**src/rtl/dla_wb_pkg.sv**
```systemverilog
// Shared types and constants for the requantization write-back controller.
package dla_wb_pkg;

    localparam int unsigned HWORD    = 16;
    localparam int unsigned WORD     = 32;
    localparam int unsigned STRB_W   = 4;
    localparam int unsigned ADDR_INC = 4;

    localparam logic [STRB_W-1:0] STRB_FULL = 4'b1111;
    localparam logic [STRB_W-1:0] STRB_LO   = 4'b0011;

    typedef enum logic [1:0] {
        IDLE  = 2'd0,
        RUN   = 2'd1,
        FLUSH = 2'd2,
        DONE  = 2'd3
    } wb_state_e;

    // Data half of a write request; the address travels alongside since its width is a parameter.
    typedef struct packed {
        logic [WORD-1:0]   data;
        logic [STRB_W-1:0] strb;
    } wb_payload_t;

endpackage

```
**src/rtl/requan_wb_slot.sv**
```systemverilog
// One-entry valid/ready output register for write requests.
module requan_wb_slot
    import dla_wb_pkg::*;
#(
    parameter int unsigned ADDR_W = 32
) (
    input  logic              clk,
    input  logic              rst,
    input  logic              load,
    input  logic [ADDR_W-1:0] ld_addr,
    input  wb_payload_t       ld_pay,
    input  logic              wb_ready,
    output logic              wb_valid,
    output logic [ADDR_W-1:0] wb_addr,
    output logic [WORD-1:0]   wb_data,
    output logic [STRB_W-1:0] wb_strb,
    output logic              slot_free_c
);

    logic              valid_q, valid_d;
    logic [ADDR_W-1:0] addr_q, addr_d;
    wb_payload_t       pay_q, pay_d;

    // Free when empty or when the held request is accepted this cycle.
    assign slot_free_c = ~valid_q | wb_ready;

    // Load has priority so a reload in the draining cycle leaves no bubble.
    always_comb begin
        valid_d = valid_q;
        addr_d  = addr_q;
        pay_d   = pay_q;
        if (load) begin
            valid_d = 1'b1;
            addr_d  = ld_addr;
            pay_d   = ld_pay;
        end else if (wb_ready) begin
            valid_d = 1'b0;
        end
    end

    // Slot registers; contents hold while valid and not ready.
    always_ff @(posedge clk or negedge rst) begin
        if (!rst) begin
            valid_q <= 1'b0;
            addr_q  <= '0;
            pay_q   <= '0;
        end else begin
            valid_q <= valid_d;
            addr_q  <= addr_d;
            pay_q   <= pay_d;
        end
    end

    assign wb_valid = valid_q;
    assign wb_addr  = addr_q;
    assign wb_data  = pay_q.data;
    assign wb_strb  = pay_q.strb;

endmodule

```
**src/rtl/requan_wb_ctrl.sv**
```systemverilog
// Write-back controller: packs 16-bit results into 32-bit words and writes them out.
module requan_wb_ctrl
    import dla_wb_pkg::*;
#(
    parameter int unsigned ADDR_W = 32,
    parameter int unsigned CNT_W  = 16
) (
    input  logic              clk,
    input  logic              rst,
    input  logic              start,
    input  logic [ADDR_W-1:0] cfg_base_addr,
    input  logic [CNT_W-1:0]  cfg_count,
    input  logic              res_valid,
    input  logic [HWORD-1:0]  res_data,
    output logic              res_ready,
    output logic              stall,
    output logic              wb_valid,
    output logic [ADDR_W-1:0] wb_addr,
    output logic [WORD-1:0]   wb_data,
    output logic [STRB_W-1:0] wb_strb,
    input  logic              wb_ready,
    output logic              busy,
    output logic              done
);

    wb_state_e         state_q, state_d;
    logic [CNT_W-1:0]  cnt_q, cnt_d;
    logic [CNT_W-1:0]  acc_q, acc_d;
    logic [ADDR_W-1:0] addr_q, addr_d;
    logic [HWORD-1:0]  lo_q, lo_d;
    logic              lo_vld_q, lo_vld_d;
    logic              busy_q, busy_d;
    logic              done_q, done_d;

    logic              slot_free_c;
    logic              res_ready_c;
    logic              accept_c;
    logic              load_c;
    wb_payload_t       ld_pay_c;

    requan_wb_slot #(
        .ADDR_W (ADDR_W)
    ) u_slot (
        .clk         (clk),
        .rst         (rst),
        .load        (load_c),
        .ld_addr     (addr_q),
        .ld_pay      (ld_pay_c),
        .wb_ready    (wb_ready),
        .wb_valid    (wb_valid),
        .wb_addr     (wb_addr),
        .wb_data     (wb_data),
        .wb_strb     (wb_strb),
        .slot_free_c (slot_free_c)
    );

    // Result acceptance: a pending half only blocks when the slot cannot take the pair.
    always_comb begin
        res_ready_c = (state_q == RUN) && (acc_q < cnt_q) && (!lo_vld_q || slot_free_c);
        accept_c    = res_valid && res_ready_c;
    end

    // Next-state, packer, counters and write-slot load.
    always_comb begin
        state_d  = state_q;
        cnt_d    = cnt_q;
        acc_d    = acc_q;
        addr_d   = addr_q;
        lo_d     = lo_q;
        lo_vld_d = lo_vld_q;
        load_c   = 1'b0;
        ld_pay_c = '0;

        unique case (state_q)
            IDLE: begin
                if (start) begin
                    cnt_d    = cfg_count;
                    addr_d   = cfg_base_addr & ~ADDR_W'(3);
                    acc_d    = '0;
                    lo_vld_d = 1'b0;
                    state_d  = (cfg_count == '0) ? DONE : RUN;
                end
            end
            RUN: begin
                if (accept_c) begin
                    acc_d = acc_q + CNT_W'(1);
                    if (!lo_vld_q) begin
                        lo_d     = res_data;
                        lo_vld_d = 1'b1;
                    end else begin
                        load_c        = 1'b1;
                        ld_pay_c.data = {res_data, lo_q};
                        ld_pay_c.strb = STRB_FULL;
                        addr_d        = addr_q + ADDR_W'(ADDR_INC);
                        lo_vld_d      = 1'b0;
                    end
                    if (acc_q + CNT_W'(1) == cnt_q) begin
                        state_d = FLUSH;
                    end
                end
            end
            FLUSH: begin
                if (lo_vld_q) begin
                    if (slot_free_c) begin
                        load_c        = 1'b1;
                        ld_pay_c.data = {HWORD'(0), lo_q};
                        ld_pay_c.strb = STRB_LO;
                        addr_d        = addr_q + ADDR_W'(ADDR_INC);
                        lo_vld_d      = 1'b0;
                    end
                end else if (slot_free_c) begin
                    state_d = DONE;
                end
            end
            DONE: begin
                state_d = IDLE;
            end
            default: begin
                state_d = IDLE;
            end
        endcase

        busy_d = (state_d != IDLE);
        done_d = (state_d == DONE);
    end

    // Controller registers; reset drops any job in flight.
    always_ff @(posedge clk or negedge rst) begin
        if (!rst) begin
            state_q  <= IDLE;
            cnt_q    <= '0;
            acc_q    <= '0;
            addr_q   <= '0;
            lo_q     <= '0;
            lo_vld_q <= 1'b0;
            busy_q   <= 1'b0;
            done_q   <= 1'b0;
        end else begin
            state_q  <= state_d;
            cnt_q    <= cnt_d;
            acc_q    <= acc_d;
            addr_q   <= addr_d;
            lo_q     <= lo_d;
            lo_vld_q <= lo_vld_d;
            busy_q   <= busy_d;
            done_q   <= done_d;
        end
    end

    assign res_ready = res_ready_c;
    assign stall     = busy_q & ~res_ready_c;
    assign busy      = busy_q;
    assign done      = done_q;

endmodule

```
**config.mk**
```make
export PLATFORM = asap7
export DESIGN_NAME = requan_wb_ctrl
export DESIGN_NICKNAME = d
export VERILOG_FILES = /design/src/rtl/dla_wb_pkg.sv /design/src/rtl/requan_wb_slot.sv /design/src/rtl/requan_wb_ctrl.sv
export SDC_FILE = /design/constraint.sdc
export NUM_CORES = 1
export LEC_CHECK = 0
export BUFFER_PORTS_ARGS = -buffer_cell BUFx4_ASAP7_75t_R
export CAP_MARGIN = 20
export CELL_PAD_IN_SITES_DETAIL_PLACEMENT = 1
export CELL_PAD_IN_SITES_GLOBAL_PLACEMENT = 2
export CORE_AREA = 1 1 19.5 19.7
export CORNER = BC
export DETAILED_ROUTE_END_ITERATION = 7
export DIE_AREA = 0 0 20.5 20.7
export PLACE_DENSITY = 0.88
export SLEW_MARGIN = 40
export SYNTH_ARGS = -nofsm -noshare
export SYNTH_HDL_FRONTEND = slang
export SYNTH_SLANG_ARGS = --single-unit
```
**constraint.sdc**
```tcl
# times in ps, capacitances in fF
create_clock -name clk -period 600 [get_ports clk]
set_input_delay 60 -clock clk [delete_from_list [all_inputs] [get_ports clk]]
set_output_delay 60 -clock clk [all_outputs]
set_load 1 [all_outputs]
```
**asap7_excerpts/config.mk**
```make
# From asap7/config.mk (excerpt)
# The design's config.mk overrides what is set with ?=.
export DONT_USE_CELLS          = *x1p*_ASAP7* *xp*_ASAP7*
export DONT_USE_CELLS          += SDF* ICG*
export MIN_ROUTING_LAYER       ?= M2
export MIN_CLK_ROUTING_LAYER   ?= M4
export MAX_ROUTING_LAYER       ?= M7
```
**asap7_excerpts/tech.lef**
```lef
# From asap7/lef/asap7_tech_1x_201209.lef (excerpt)
LAYER M1
  TYPE ROUTING ;
  DIRECTION VERTICAL ;
  PITCH 0.036 ;
  WIDTH 0.018 ;
END M1
LAYER M2
  TYPE ROUTING ;
  DIRECTION HORIZONTAL ;
  WIDTH 0.018 ;
  PITCH 0.045 0.036 ;
END M2
LAYER M3
  TYPE ROUTING ;
  DIRECTION VERTICAL ;
  PITCH 0.036 ;
  WIDTH 0.018 ;
END M3
LAYER M4
  TYPE ROUTING ;
  DIRECTION HORIZONTAL ;
  PITCH 0.048 ;
  WIDTH 0.024 ;
END M4
LAYER M5
  TYPE ROUTING ;
  DIRECTION VERTICAL ;
  PITCH 0.048 ;
  WIDTH 0.024 ;
END M5
LAYER M6
  TYPE ROUTING ;
  DIRECTION HORIZONTAL ;
  PITCH 0.064 ;
  WIDTH 0.032 ;
END M6
LAYER M7
  TYPE ROUTING ;
  DIRECTION VERTICAL ;
  PITCH 0.064 ;
  WIDTH 0.032 ;
  TYPE ROUTING ;
  DIRECTION VERTICAL ;
END M7
# From asap7/lef/asap7sc7p5t_28_R_1x_220121a.lef (excerpt)
SITE asap7sc7p5t
  CLASS CORE ;
  SIZE 0.054 BY 0.270 ;
END asap7sc7p5t
```
**asap7_excerpts/setRC.tcl**
```tcl
# From asap7/setRC.tcl (excerpt)
# Resistance in kohm and capacitance in fF, per um of wire. Final timing uses extracted values instead.
set_layer_rc -layer M2 -resistance 4.62311E-02 -capacitance 1.84542E-01
set_layer_rc -layer M3 -resistance 3.63251E-02 -capacitance 1.53955E-01
set_layer_rc -layer M4 -resistance 2.03083E-02 -capacitance 1.89434E-01
set_layer_rc -layer M5 -resistance 1.93005E-02 -capacitance 1.71593E-01
set_layer_rc -layer M6 -resistance 1.18619E-02 -capacitance 1.76146E-01
set_layer_rc -layer M7 -resistance 1.25311E-02 -capacitance 1.47030E-01
set_wire_rc -signal -resistance 3.23151E-02 -capacitance 1.73323E-01
set_wire_rc -clock -resistance 5.13971E-02 -capacitance 1.44549E-01
```
**asap7_excerpts/cells.lib**
```liberty
/* An excerpt, not the whole library; the values are those that the flow read. Cells: for some kinds
   of gate, the type with the most instances after synthesis (run 1). It also covers part of the
   worst setup path after layout (run 1). Some of that path's arcs have their delay table, with only
   the index points near the path's slews and loads. Further tables are examples, with their first
   few index points only. All files have the units and conditions of the first. Other cells,
   attributes and tables are omitted. */
/* asap7/lib/NLDM/asap7sc7p5t_AO_RVT_FF_nldm_211120.lib.gz */
library (asap7sc7p5t_AO_RVT_FF_nldm_211120) {
  delay_model : table_lookup;
  capacitive_load_unit (1,ff);
  leakage_power_unit : "1pW";
  time_unit : "1ps";
  voltage_unit : "1V";
  nom_temperature : 0;
  nom_voltage : 0.77;
  operating_conditions (PVT_0P77V_0C) {
    process : 1;
    temperature : 0;
    voltage : 0.77;
  }
  cell (AO21x1_ASAP7_75t_R) {
    area : 0.08748;
    leakage_power () {
      value : 82.0151;
    }
    pin (Y) {
      direction : output;
      function : "(A1 * A2) + (B)";
    }
    pin (A1) {
      direction : input;
      capacitance : 0.620008;
      rise_capacitance : 0.620008;
      fall_capacitance : 0.611597;
    }
    pin (A2) {
      direction : input;
      capacitance : 0.634173;
      rise_capacitance : 0.634173;
      fall_capacitance : 0.634001;
    }
    pin (B) {
      direction : input;
      capacitance : 0.634463;
      rise_capacitance : 0.626818;
      fall_capacitance : 0.634463;
    }
  }
}
/* asap7/lib/NLDM/asap7sc7p5t_INVBUF_RVT_FF_nldm_220122.lib.gz */
library (asap7sc7p5t_INVBUF_RVT_FF_nldm_211120) {
  lu_table_template (delay_template_7x7_x1) {
    variable_1 : input_net_transition;
    variable_2 : total_output_net_capacitance;
  }
  cell (BUFx3_ASAP7_75t_R) {
    area : 0.08748;
    pin (Y) {
      direction : output;
      function : "A";
      timing () {
        related_pin : "A";
        timing_sense : positive_unate;
        timing_type : combinational;
        cell_rise (delay_template_7x7_x1) {
          index_1 ("40, 80");
          index_2 ("23.04, 46.08");
          values ( \
            "39.6587, 60.0748", \
            "44.549, 64.9698" \
          );
        }
      }
    }
    pin (A) {
      direction : input;
      capacitance : 0.693513;
      rise_capacitance : 0.693366;
      fall_capacitance : 0.693513;
    }
  }
  cell (INVx1_ASAP7_75t_R) {
    area : 0.04374;
    leakage_power () {
      value : 32.6162;
    }
    pin (Y) {
      direction : output;
      function : "!A";
    }
    pin (A) {
      direction : input;
      capacitance : 0.683716;
      rise_capacitance : 0.683678;
      fall_capacitance : 0.683716;
    }
  }
}
/* asap7/lib/NLDM/asap7sc7p5t_SIMPLE_RVT_FF_nldm_211120.lib.gz */
library (asap7sc7p5t_SIMPLE_RVT_FF_nldm_250407) {
  lu_table_template (delay_template_7x7) {
    variable_1 : input_net_transition;
    variable_2 : total_output_net_capacitance;
  }
  cell (AND3x1_ASAP7_75t_R) {
    area : 0.08748;
    cell_leakage_power : 64.4823;
    leakage_power () {
      value : 64.4823;
    }
    pin (Y) {
      direction : output;
      function : "(A * B * C)";
    }
    pin (A) {
      direction : input;
      capacitance : 0.653322;
      rise_capacitance : 0.652422;
      fall_capacitance : 0.653322;
    }
    pin (B) {
      direction : input;
      capacitance : 0.612447;
      rise_capacitance : 0.612447;
      fall_capacitance : 0.601276;
    }
    pin (C) {
      direction : input;
      capacitance : 0.645417;
      rise_capacitance : 0.645417;
      fall_capacitance : 0.633478;
    }
  }
  cell (NAND2x1_ASAP7_75t_R) {
    area : 0.08748;
    pin (Y) {
      direction : output;
      function : "(!A) + (!B)";
      timing () {
        related_pin : "A";
        timing_sense : negative_unate;
        timing_type : combinational;
        cell_rise (delay_template_7x7) {
          index_1 ("40, 80");
          index_2 ("5.76, 11.52");
          values ( \
            "33.49, 48.736", \
            "44.9163, 62.784" \
          );
        }
      }
    }
    pin (A) {
      direction : input;
      capacitance : 1.07898;
      rise_capacitance : 1.07898;
      fall_capacitance : 1.04531;
    }
    pin (B) {
      direction : input;
      capacitance : 1.08055;
      rise_capacitance : 1.07894;
      fall_capacitance : 1.08055;
    }
  }
  cell (OR3x1_ASAP7_75t_R) {
    area : 0.08748;
    pin (Y) {
      direction : output;
      function : "(A) + (B) + (C)";
      timing () {
        related_pin : "C";
        timing_sense : positive_unate;
        timing_type : combinational;
        cell_fall (delay_template_7x7) {
          index_1 ("5, 10");
          index_2 ("0.72, 1.44");
          values ( \
            "19.7481, 22.3152", \
            "20.6325, 23.1986" \
          );
        }
      }
    }
    pin (A) {
      direction : input;
      capacitance : 0.653695;
      rise_capacitance : 0.653695;
      fall_capacitance : 0.652467;
    }
    pin (B) {
      direction : input;
      capacitance : 0.613187;
      rise_capacitance : 0.60146;
      fall_capacitance : 0.613187;
    }
    pin (C) {
      direction : input;
      capacitance : 0.646268;
      rise_capacitance : 0.633163;
      fall_capacitance : 0.646268;
    }
  }
}
/* asap7/lib/NLDM/asap7sc7p5t_SEQ_RVT_FF_nldm_220123.lib */
library (asap7sc7p5t_SEQ_RVT_FF_nldm_220123) {
  lu_table_template (delay_template_7x7) {
    variable_1 : input_net_transition;
    variable_2 : total_output_net_capacitance;
  }
  power_lut_template (passive_power_template_7x1) {
    variable_1 : input_transition_time;
  }
  cell (DFFASRHQNx1_ASAP7_75t_R) {
    area : 0.37908;
    leakage_power () {
      value : 190.671;
    }
    pin (QN) {
      direction : output;
      function : "IQN";
      timing () {
        related_pin : "CLK";
        timing_sense : non_unate;
        timing_type : rising_edge;
        cell_rise (delay_template_7x7) {
          index_1 ("10, 20");
          index_2 ("2.88, 5.76");
          values ( \
            "47.8334, 57.5094", \
            "50.5411, 60.2201" \
          );
        }
      }
    }
    pin (CLK) {
      direction : input;
      capacitance : 0.503152;
      rise_capacitance : 0.503152;
      fall_capacitance : 0.502958;
      internal_power () {
        when : "(!D * !RESETN * !SETN * !QN)";
        rise_power (passive_power_template_7x1) {
          index_1 ("5, 10");
          values ( \
            "0.3345, 0.32966" \
          );
        }
      }
    }
    pin (D) {
      direction : input;
      capacitance : 0.623429;
      rise_capacitance : 0.623429;
      fall_capacitance : 0.620511;
    }
    pin (RESETN) {
      direction : input;
      capacitance : 0.802909;
      rise_capacitance : 0.802909;
      fall_capacitance : 0.800303;
    }
    pin (SETN) {
      direction : input;
      capacitance : 1.16446;
      rise_capacitance : 1.16211;
      fall_capacitance : 1.16446;
    }
    ff (IQN,IQNN) {
      clear : "!SETN";
      clocked_on : "CLK";
      next_state : "!D";
      preset : "!RESETN";
    }
  }
}
```
The excerpt's cells in the synthesized netlist (run 1)
instances and area
  cell type                      count  area of all instances (um^2)
  DFFASRHQNx1                    148    56.104
  INVx1                          108    4.724
  AND3x1                         72     6.299
  AO21x1                         62     5.424
  NAND2x1                        35     3.062
  OR3x1                          34     2.974
  BUFx3                          2      0.175
  types not in the excerpt (30)  383    42.005
  total                          844    120.766

Slew, load and delay along the final worst setup path (run 1)
Loads are pin plus wire capacitance. Wire resistance can move a delay away from a plain table lookup.

start of the path
  path type = flip-flop to flip-flop
  clock arrival at the launching flip-flop = 62.5 ps

arc by arc
  cell type    timing arc  edge in and out  wire delay to the input (ps)  input transition (ps)  load capacitance (fF)  arc delay (ps)  output arrival (ps)
  DFFASRHQNx1  CLK to QN   rise to rise     0.0                           12.4                   5.10                   55.6            118.0
  INVx1        A to Y      rise to fall     0.7                           41.7                   4.11                   22.4            141.1
  OA211x2      B to Y      fall to fall     0.5                           30.4                   0.74                   32.5            174.1
  OR3x1        C to Y      fall to fall     0.1                           9.7                    1.32                   22.6            196.8
  AOI211x1     A1 to Y     fall to rise     0.2                           11.6                   1.66                   14.5            211.6
  OA211x2      A1 to Y     rise to rise     0.2                           21.4                   7.40                   33.5            245.2
  OAI21x1      A2 to Y     rise to fall     1.0                           28.7                   12.71                  34.1            280.3
  BUFx3        A to Y      fall to fall     0.8                           65.9                   21.06                  36.8            317.9
  NAND2x1      A to Y      fall to rise     6.1                           48.4                   10.20                  47.6            371.7
  BUFx3        A to Y      rise to rise     0.5                           72.9                   28.83                  44.6            416.8
  AO221x1      B2 to Y     rise to rise     9.0                           71.8                   0.67                   25.0            450.9

at the end point
  arrival = 450.9 ps
  required time = 649.2 ps
  path slack = 198.3 ps

==> out/summary.log, run 1 <==
[timing] Fin Clk Skew 5.62 ps
[detailed_routing] wire length reported by the detailed router 2.76 mm
[clocking] post-CTS setup-driven buffer insertion count 0
[synthesis] top flip-flop cell by instance count after synthesis DFFASRHQNx1
[power_and_ir_drop] largest vdd supply drop 3.47 mV
[timing] RSZ-0062 raised after global routing no
[critical_path] Crit Path Category flop to flop
[die] Vert. Die Dim 20.7 µm
[synthesis] synthesized flop and latch total 148
[die] io pins 142
[critical_path] terminus of the critical flop-to-flop path addr_q[7]
[clocking] clock transition time at the flip-flop clock pins of the worst setup and hold paths 16 ps
[layout] fraction of layout instances using a drive strength above 1 28.3%
[layout] post-synthesis to final-layout area growth 22.7%
[clocking] master cell of the clock root buffer BUFx4
[global_routing] via count of the first global-routing pass 8458
[global_routing] total global routing track utilization 7.97%
[die] die footprint 424 µm²
[detailed_routing] total via count in the routed design 8796
[timing] Setup TNS 0 ps
[die] total number of placement rows 68
[layout] # fillers 2108
[synthesis] adder-cell share of the synthesized area 0.435%
[global_routing] largest net degree at the start of global routing 72
[power_and_ir_drop] Internal Dissipation 0.00106 W
[clocking] clock tree buffer depth 2
[clocking] cts repair resizes 0
[critical_path] arrival time reported for the critical path endpoint 451 ps
[detailed_routing] WL M3 1.40 mm
[synthesis] unique cell type count in the Yosys netlist 37
[power_and_ir_drop] Power Dens Cells 11100 nW/µm²
[timing] time the worst path needs with I/O delays and setup 402 ps
[layout] nets@finish 1166
[timing] max frequency 2490 MHz
[critical_path] cell with the largest stage delay on the worst path DFFASRHQNx1
[detailed_routing] M4 wire len 201 µm
[synthesis] area of the mapped netlist 121 µm²
[placed_design] setup slack at placement 205 ps
[detailed_routing] number of detailed-route iterations in the first pass 4
[die] Placeable Area 339 µm²
[clocking] count of hold buffers inserted by post-cts repair 0
[min_path] Min-Delay Path Class input port to async pin
[synthesis] fraction of the mapped netlist area in compound gates 24.6%
[power_and_ir_drop] final total power 0.00164 W
[synthesis] xor-xnor portion of the synthesized cell area 2.92%
[timing] final setup violation count 0
[timing] number of pins exceeding their max-slew limit in the final report 0
[critical_path] crit path launch acc_q[1]
[layout] most used cells in the layout excluding fill and tap cells DFFASRHQNx1 (148), TIEHIx1 (148), BUFx4 (138)
[critical_path] CP Launch Type flop
[critical_path] crit-path cells INVx1, OA211x2, OR3x1, AOI211x1, OA211x2, OAI21x1, BUFx3, NAND2x1, BUFx3, AO221x1
[detailed_routing] iteration-0 DRC count of the detailed router 226
[synthesis] library cell with the largest summed area after synthesis DFFASRHQNx1
[timing] worst slew slack as a fraction of its limit 48.6%
[global_routing] global-route congestion overflow total 0
[power_and_ir_drop] Comb power frac 40.3%
[critical_path] launching point of the worst reg2reg path acc_q[1]
[power_and_ir_drop] Net Sw Power 0.000576 W
[detailed_routing] number of routed nets with antenna violations 0
[detailed_routing] total routed wire length on the M2 layer 1.06 mm
[power_and_ir_drop] part of the power in the clock network 20.8%
[synthesis] cells taking the most area after synthesis DFFASRHQNx1 (46%), AND3x1 (5.2%), AO21x1 (4.5%)
[job] Maximum Capacitance Violations 0
[critical_path] worst-case reg-to-reg path depth 10
[critical_path] critical path's top delay family compound AO/OA/AOI/OAI gates
[critical_path] maximum fanout along the worst path 26
[detailed_routing] DR WL/cell 2.21 µm
[clocking] htree depth 4
[die] starting density of the core 35.6%
[critical_path] required time of the worst setup path 649 ps
[timing] share of the clock period used by the worst path after layout 67.0%
[critical_path] slowest stage delay, CP 56 ps
[timing] Least-Margin Pin Slew 164 ps
[synthesis] Mapped Avg Cell Area 0.143 µm²
[power_and_ir_drop] sequential fraction of design power 38.9%
[critical_path] critical path buffer and inverter count 3
[synthesis] largest family of logic cells by synthesized area compound AO/OA/AOI/OAI gates
[clocking] Worst-Skew Late Latency 65 ps
[power_and_ir_drop] Switching Share 35.1%
[critical_path] Critical Path End addr_q[7]
[synthesis] sequential cell area fraction in the yosys report 46.5%
[timing] final number of hold-violating endpoints 0
[critical_path] total number of cells along the worst setup path 10
[synthesis] simple-gate portion of the synthesized area 17.6%
[placed_design] HPWL after detailed placement 1.95 mm
[critical_path] internal reg-to-reg setup slack 198 ps
[timing] minimum setup slack in the final design 198 ps
[global_routing] global-route wire length before repair 4.34 mm
[synthesis] Synth top area share 46.5%
[die] die span in x 20.5 µm
[detailed_routing] number of remaining DRC errors 0
[clocking] cts bufs inserted 17
[layout] n_diodes 0
[placed_design] GPL Wtd Cong 0.538
[synthesis] number of warnings reported in the yosys synthesis log 1
[synthesis] async set-or-reset flop fraction in the synthesized netlist 100%
[clocking] TritonCTS clock tree built
[critical_path] kind of end point of the critical path flop
[power_and_ir_drop] static leakage 80.4 nW
[detailed_routing] Avg Vias per Cell 7.06
[status] result of the run finished, final reports clean
[clocking] count of clock tree sinks 148
[synthesis] Synth Instances 844
[placed_design] IO buf count 137
==> layout make-up <==
cell class	count	area [µm²]	share of cell area, %
Clock buffer	19	3.51	2.37
Tap cell	136	3.97	2.68
Timing Repair Buffer	151	16.6	11.2
Clock inverter	13	1.62	1.09
Tie cell	150	6.56	4.43
Multi-Input combinational cell	521	55.1	37.2
Sequential cell	148	56.1	37.9
Inverter	108	4.72	3.19
==> stage by stage <==
step	hold slack [ps]	cells	area (µm²)	utilization [%]
6_report	12.7	1246	148	43.7
5_1_grt	9.13	1246	148	43.7
4_1_cts	1.09	1243	147	43.5
3_5_place_dp	38.0	1211	142	42.0
3_3_place_gp	37.4	1205	141	41.5
2_1_floorplan	35.9	992	127	-
==> sequential cells by signal, indices dropped and copies added (netlist names), 2 cells and up <==
| signal | flops |
|---|---|
| addr_q | 30 |
| u_slot.wb_data | 32 |
| state_q | 2 |
| lo_q | 16 |
| u_slot.wb_strb | 2 |
| u_slot.wb_addr | 30 |
| cnt_q | 16 |
| acc_q | 16 |
==> cells by family (layout without fill, tap and decap cells) <==
family	count (synthesis)	after routing
AOI/OAI and AO/OA	260	260
xor gates and xnor gates	22	22
adders and majority gates	4	4
buffers and inverters	173	291
DFF	148	148
other	2	150
and+or+nand+nor	235	235
==> worst reg2reg max path, stage delays in order, from the launching register on <==
cell and delay (ps):
DFFASRHQNx1 56, INVx1 23, OA211x2 33, OR3x1 23, AOI211x1 15, OA211x2 34
OAI21x1 35, BUFx3 38, NAND2x1 54, BUFx3 45, AO221x1 34
==> cell usage after synthesis (all sizes together) (7+ instances only) <==
master and number:
DFFASRHQN 148, INV 108, AND3 72, BUF 65
AO21 62, AOI21 46, OA21 42, NAND2 35
OR3 34, OAI21 27, NOR2 24, AND2 22
AOI22 22, OR2 19, AO32 16, OA211 15
XNOR2 14, OR4 13, OAI22 9, XOR2 8
AND4 7, AOI211 7
==> power groups by stage <==
stage	Combinational, W	Clock, W	Sequential (W)
after global placement	0.000648	0	0.000645
after CTS	0.000667	0.000346	0.000640
after floorplan	0.000480	0	0.000627
after global routing	0.000695	0.000357	0.000648
final	0.000662	0.000341	0.000639
after detailed placement	0.000664	0	0.000647
==> routing by layer <==
layer	vias up	track usage (%)	part of all wire [%]
M2	5006	18.1	38
M4	105	1.76	7.3
M7	-	0	0
M3	424	16.4	51
M6	0	0	0
M1	3261	-	-
M5	0	2.68	3.7
==> worst min-delay path by stage <==
| stage | start | cells after the start | end |
|---|---|---|---|
| finish | rst | 2 | done |
| global route | cfg_count[12] | 2 | cnt_q[12] |
| CTS | rst | 1 | done |
| detailed placement | u_slot.wb_strb[1] | 1 | u_slot.wb_strb[1] |
| global placement | u_slot.wb_strb[1] | 1 | u_slot.wb_strb[1] |
| floorplan | u_slot.wb_strb[1] | 1 | u_slot.wb_strb[1] |
Power figures use the tool's default switching activity.
==> run 2, diff against run 1 <==
Settings changed: CORE_AREA 1 1 19.5 19.7 to 1 1 19.7 19.9, DIE_AREA 0 0 20.5 20.7 to 0 0 20.7 20.9, PLACE_DENSITY 0.88 to 0.9.
Clock period 600 ps to 324 ps, I/O delays scaled along.
==> run 2 against run 1 <==
First-iteration DRC count shrank 1.8%. Worst hold slack worse by 11 ps. Clock skew fell by 0.71 ps. Sequential cell count unchanged. Critical path depth shrank 2. Via count grew 6.1%. Global-route usage grew 0.56 points. Sequential share of layout area fell by 2.0 points. Setup slack worse by 180 ps. Count of clock-buffer cells in the layout grew 2. Clock power increased by 92%. Final cell count is 9.9% higher.
==> out/summary.log, run 2 (same netlist as run 1, synthesis figures left out) <==
[timing] minimum setup slack in the final design 18.9 ps [-179 ps]
[timing] final number of hold-violating endpoints 0 [unchanged]
[detailed_routing] Avg Vias per Cell 6.82 [-3.4%]
[timing] share of the clock period used by the worst path after layout 94.2% [+27 points]
[detailed_routing] total via count in the routed design 9331 [+6.1%]
[global_routing] global-route wire length before repair 4.77 mm [+9.9%]
[clocking] cts bufs inserted 17 [unchanged]
[clocking] clock tree buffer depth 2 [unchanged]
[clocking] cts repair resizes 0 [unchanged]
[layout] post-synthesis to final-layout area growth 29.6%
[die] die span in x 20.7 µm [+0.98%]
[global_routing] via count of the first global-routing pass 9275 [+9.7%]
[timing] max frequency 3280 MHz [+32%]
[placed_design] GPL Wtd Cong 0.549 [+2.0%]
[power_and_ir_drop] Power Dens Cells 20000 nW/µm² [+80%]
[clocking] TritonCTS clock tree built
[die] total number of placement rows 69 [+1.5%]
[job] Maximum Capacitance Violations 0 [unchanged]
[placed_design] IO buf count 137 [unchanged]
[layout] fraction of layout instances using a drive strength above 1 35.3% [+7.0 points]
[detailed_routing] DR WL/cell 2.17 µm [-2.0%]
[layout] nets@finish 1288 [+10%]
[die] die footprint 433 µm² [+2.0%]
[timing] time the worst path needs with I/O delays and setup 305 ps [-96.6 ps]
[layout] most used cells in the layout excluding fill and tap cells DFFASRHQNx1 (148), TIEHIx1 (148), BUFx4 (138)
[die] io pins 142 [unchanged]
[timing] number of pins exceeding their max-slew limit in the final report 0 [unchanged]
[timing] worst slew slack as a fraction of its limit 52.2% [+3.5 points]
[detailed_routing] wire length reported by the detailed router 2.97 mm [+7.7%]
[critical_path] arrival time reported for the critical path endpoint 363 ps [-88 ps]
[layout] flip-flop count of the largest register, all copies and words added 32 [unchanged]
[detailed_routing] number of remaining DRC errors 0 [unchanged]
[clocking] master cell of the clock root buffer BUFx4
[layout] n_diodes 0 [unchanged]
[status] result of the run finished, final reports clean
[die] Vert. Die Dim 20.9 µm [+0.97%]
[critical_path] required time of the worst setup path 382 ps [-268 ps]
[clocking] Worst-Skew Late Latency 64 ps [about the same]
[critical_path] Crit Path Category flop to flop
[clocking] count of hold buffers inserted by post-cts repair 98 [+98]
[critical_path] maximum fanout along the worst path 6 [-77%]
[die] Placeable Area 347 µm² [+2.4%]
[die] starting density of the core 34.8% [-0.82 points]
[placed_design] HPWL after detailed placement 2.04 mm [+4.8%]
[detailed_routing] iteration-0 DRC count of the detailed router 222 [-1.8%]
[power_and_ir_drop] static leakage 85.6 nW [+6.5%]
[clocking] htree depth 4 [unchanged]
[timing] Fin Clk Skew 4.92 ps [-0.706 ps]
[power_and_ir_drop] largest vdd supply drop 6.02 mV [+73%]
[global_routing] total global routing track utilization 8.53% [+0.56 points]
[placed_design] setup slack at placement 20.9 ps [-185 ps]
[critical_path] CP Launch Type flop
[timing] Least-Margin Pin Slew 153 ps [-11.3 ps]
[timing] final setup violation count 0 [unchanged]
[timing] RSZ-0062 raised after global routing no
[critical_path] internal reg-to-reg setup slack 19 ps [-179 ps]
[timing] Setup TNS 0 ps [unchanged]
[min_path] Min-Delay Path Class input port to async pin
[clocking] clock transition time at the flip-flop clock pins of the worst setup and hold paths 13 ps [-2 ps]
[clocking] count of clock tree sinks 148 [unchanged]
[detailed_routing] number of routed nets with antenna violations 0 [unchanged]
[detailed_routing] number of detailed-route iterations in the first pass 4 [unchanged]
[critical_path] kind of end point of the critical path flop
[global_routing] largest net degree at the start of global routing 64 [-11%]
[clocking] post-CTS setup-driven buffer insertion count 0 [unchanged]
[global_routing] global-route congestion overflow total 0 [unchanged]
[timing] hold slack 2.14 ps [-10.6 ps]
## run 2: final timing paths
path	startpoint	endpoint	depth (start not counted)
max in group asynchronous	rst	u_slot.wb_addr[5]	3
min in group clk	cfg_base_addr[5]	addr_q[5]	4
hold / removal	rst	u_slot.wb_addr[21]	3
hold reg to reg	lo_q[4]	u_slot.wb_data[4]	1
setup / recovery	addr_q[5]	addr_q[31]	8
setup reg to reg	addr_q[5]	addr_q[31]	8
## run 2: stage by stage
stage | total power (W) | instance area [µm²] | utilization (%) | instances
after floorplan | 0.00205 | 127 | - | 992
after global placement | 0.00245 | 144 | 41.5 | 1238
after detailed placement | 0.00246 | 144 | 41.5 | 1238
after CTS | 0.00315 | 156 | 45.0 | 1367
after global routing | 0.00324 | 157 | 45.1 | 1369
final | 0.00313 | 157 | 45.1 | 1369
## run 2: final cells by class
| type | instances | area (µm²) |
|---|---|---|
| fill | 2227 | 191 |
| sequential | 148 | 56.1 |
| multi-input combinational | 521 | 55.1 |
| timing repair buffer | 273 | 24.9 |
| tie | 150 | 6.56 |
| inverter | 108 | 4.72 |
| clock buffer | 21 | 4.02 |
| tap | 138 | 4.02 |
| clock inverter | 10 | 1.09 |
## run 2: report_power, final
| part | switching [W] | internal [W] |
|---|---|---|
| Combinational | 0.000605 | 0.000710 |
| Sequential | 0.000182 | 0.000976 |
| Clock | 0.000293 | 0.000363 |
| Total | 0.00108 | 0.00205 |
## run 2: worst max-delay path, cell delays in order (launching register included)
cell and delay [ps]:
DFFASRHQNx1 50, OR4x1 32, OR5x1 45, OR4x1 41, OR4x1 34, OR4x1 36, OR3x1 29, OAI22x1 13
AOI211x1 17
## run 2: metal layers
metal  vias to the layer above  routed length [µm]  GRT usage, %
M1                        3504                   -             -
M2                        5240                1120          18.8
M3                         486                1550          18.2
M4                         101                 210          2.09
M5                           0                  98          2.40
M6                           0                   0             0
M7                           -                   0             0
==> run 3, diff against run 2 <==
Clock period 324 ps to 260 ps, I/O delays scaled along.
==> run 3 against run 2 <==
The run now ends with setup timing unresolved. Power up 40%. Register-to-register slack worse by 33 ps. Maximum frequency up 11%. Global-route usage up 0.45 points. Count of clock-buffer cells in the layout up 3. Routed wire length up 14%. Sequential cell count unchanged. Design area up 9.8%. Clock skew down 0.080 ps. Utilization up 4.4 points. Critical path depth up 3. Critical path type unchanged. Final cell count up 9.3%. Critical endpoint is now u_slot.wb_addr[17].
==> out/summary.log, run 3 (same netlist as run 1, synthesis figures left out) <==
[status] result of the run finished, violations left
[status] failing checks setup timing
[clocking] cts bufs inserted 17 [unchanged]
[timing] worst slew slack as a fraction of its limit 48.4% [-3.8 points]
[layout] post-synthesis to final-layout area growth 42.3%
[critical_path] Critical Path End u_slot.wb_addr[17]
[layout] filler-free cell count of the finished design 1497 [+9.3%]
[global_routing] via count of the first global-routing pass 9586 [+3.4%]
[placed_design] HPWL after detailed placement 2.20 mm [+7.6%]
[critical_path] arrival time reported for the critical path endpoint 323 ps [-40 ps]
[detailed_routing] number of detailed-route iterations in the first pass 4 [unchanged]
[global_routing] global-route wire length before repair 4.97 mm [+4.4%]
[timing] share of the clock period used by the worst path after layout 106% [+11 points]
[min_path] Min-Delay Path Class input port to flop
[critical_path] crit path launch acc_q[14]
[global_routing] largest net degree at the start of global routing 56 [-13%]
[detailed_routing] wire length reported by the detailed router 3.38 mm [+14%]
[placed_design] number of cells after detailed placement 1298 [+4.8%]
[layout] fraction of layout instances using a drive strength above 1 42.1% [+6.8 points]
[placed_design] IO buf count 137 [unchanged]
[timing] time the worst path needs with I/O delays and setup 275 ps [-30.6 ps]
[timing] Fin Clk Skew 4.84 ps [-0.0803 ps]
[timing] Least-Margin Pin Slew 165 ps [+12.1 ps]
[detailed_routing] Avg Vias per Cell 6.73 [-1.2%]
[clocking] htree depth 4 [unchanged]
[die] total number of placement rows 69 [unchanged]
[critical_path] worst-case reg-to-reg path depth 11 [+3]
[clocking] Worst-Skew Late Latency 64 ps [about the same]
[die] starting density of the core 34.8% [unchanged]
[clocking] count of clock tree sinks 148 [unchanged]
[timing] final setup violation count 114 [+114]
[job] Maximum Capacitance Violations 0 [unchanged]
[detailed_routing] number of remaining DRC errors 0 [unchanged]
[timing] max frequency 3640 MHz [+11%]
[timing] Setup TNS -706 ps [-706 ps]
[placed_design] setup slack at placement -16.5 ps [-37.4 ps]
[layout] most used cells in the layout excluding fill and tap cells DFFASRHQNx1 (148), TIEHIx1 (148), BUFx4 (137)
[timing] final number of hold-violating endpoints 0 [unchanged]
[detailed_routing] iteration-0 DRC count of the detailed router 275 [+24%]
[critical_path] launching point of the worst reg2reg path acc_q[14]
[critical_path] required time of the worst setup path 308 ps [-74 ps]
[clocking] clock tree buffer depth 2 [unchanged]
[critical_path] maximum fanout along the worst path 8 [+2]
[detailed_routing] number of routed nets with antenna violations 0 [unchanged]
[die] io pins 142 [unchanged]
[critical_path] Crit Path Category flop to flop
[power_and_ir_drop] static leakage 105 nW [+22%]
[clocking] master cell of the clock root buffer BUFx4
[clocking] clock transition time at the flip-flop clock pins of the worst setup and hold paths 15 ps [+2 ps]
[timing] minimum setup slack in the final design -14.5 ps [-33.4 ps]
[layout] nets@finish 1415 [+9.9%]
[die] die span in x 20.7 µm [unchanged]
[detailed_routing] DR WL/cell 2.26 µm [+4.0%]
[min_path] Worst Min Path Start cfg_count[13]
[critical_path] CP Launch Type flop
[layout] flip-flop count of the largest register, all copies and words added 32 [unchanged]
[critical_path] terminus of the critical flop-to-flop path u_slot.wb_addr[17]
[power_and_ir_drop] Power Dens Cells 25500 nW/µm² [+28%]
[layout] # fillers 2312 [+3.8%]
[placed_design] GPL Wtd Cong 0.537 [-2.1%]
[power_and_ir_drop] largest vdd supply drop 6.42 mV [+6.6%]
[clocking] TritonCTS clock tree built
[detailed_routing] total via count in the routed design 10076 [+8.0%]
[die] die footprint 433 µm² [unchanged]
[global_routing] total global routing track utilization 8.98% [+0.45 points]
[die] Placeable Area 347 µm² [unchanged]
[layout] n_diodes 0 [unchanged]
[timing] RSZ-0062 raised after global routing yes
[die] Vert. Die Dim 20.9 µm [unchanged]
[timing] number of pins exceeding their max-slew limit in the final report 0 [unchanged]
[global_routing] global-route congestion overflow total 0 [unchanged]
[critical_path] kind of end point of the critical path flop
[critical_path] internal reg-to-reg setup slack -15 ps [-33 ps]
-- run 3: where the power goes --
group,switching (W),leakage (nW),internal (W)
Sequential,0.000191,17.7,0.00122
Clock,0.000365,4.84,0.000501
Combinational,0.000907,82.3,0.00121
-- run 3: stage by stage --
step | total power [W] | hold slack (ps) | instance area (µm²) | util (%)
6_report | 0.00439 | 3.69 | 172 | 49.5
5_1_grt | 0.00453 | 0.560 | 172 | 49.5
4_1_cts | 0.00416 | 0.329 | 165 | 47.6
3_5_place_dp | 0.00321 | 38.2 | 150 | 43.3
3_3_place_gp | 0.00319 | 37.9 | 150 | 43.3
2_1_floorplan | 0.00257 | 9.10 | 128 | -
-- run 3: cell type report --
| class | count | area, µm² | share of cell area (%) |
|---|---|---|---|
| clock buffer | 24 | 4.52 | 2.63 |
| inverter | 108 | 4.77 | 2.77 |
| tap | 138 | 4.02 | 2.34 |
| timing repair buffer | 400 | 39.6 | 23.0 |
| sequential | 148 | 56.1 | 32.7 |
| tie | 150 | 6.56 | 3.82 |
| multi-input combinational | 521 | 55.5 | 32.3 |
| clock inverter | 8 | 0.758 | 0.441 |
-- run 3: routing by layer --
layer / vias up / wire length, µm / GRT usage (%)
M5: 0 / 108 / 2.56
M7: - / 0 / 0
M1: 3759 / - / -
M4: 98 / 252 / 1.98
M6: 0 / 0 / 0
M3: 534 / 1790 / 19.2
M2: 5685 / 1230 / 19.9
-- run 3: what timing repair did --
action	CTS	global route
gates resized for setup	3	62
hold endpoints to repair	118	12
endpoints found under the setup margin	82	97
pin swaps	16	56
setup buffers	18	19
hold buffers	109	2
cloned	0	19
-- run 3: worst min path at each step --
stage,endpoint,slack (ps),depth (start not counted)
floorplan,acc_q[0],9,0
global placement,u_slot.wb_strb[1],38,1
detailed placement,cnt_q[4],38,1
CTS,addr_q[28],0.3,3
global route,cnt_q[13],0.6,4
finish,cnt_q[13],4,4
-- run 3: worst max-delay path, cell delays in order, from the launching register on --
cell,delay [ps]
DFFASRHQNx1,49
BUFx3,19
XNOR2x2,23
NAND2x2,8
OA211x2,22
OA211x2,28
OAI21x1,19
BUFx6f,22
NAND2x2,21
BUFx3,21
BUFx6f,14
AOI21x1,9
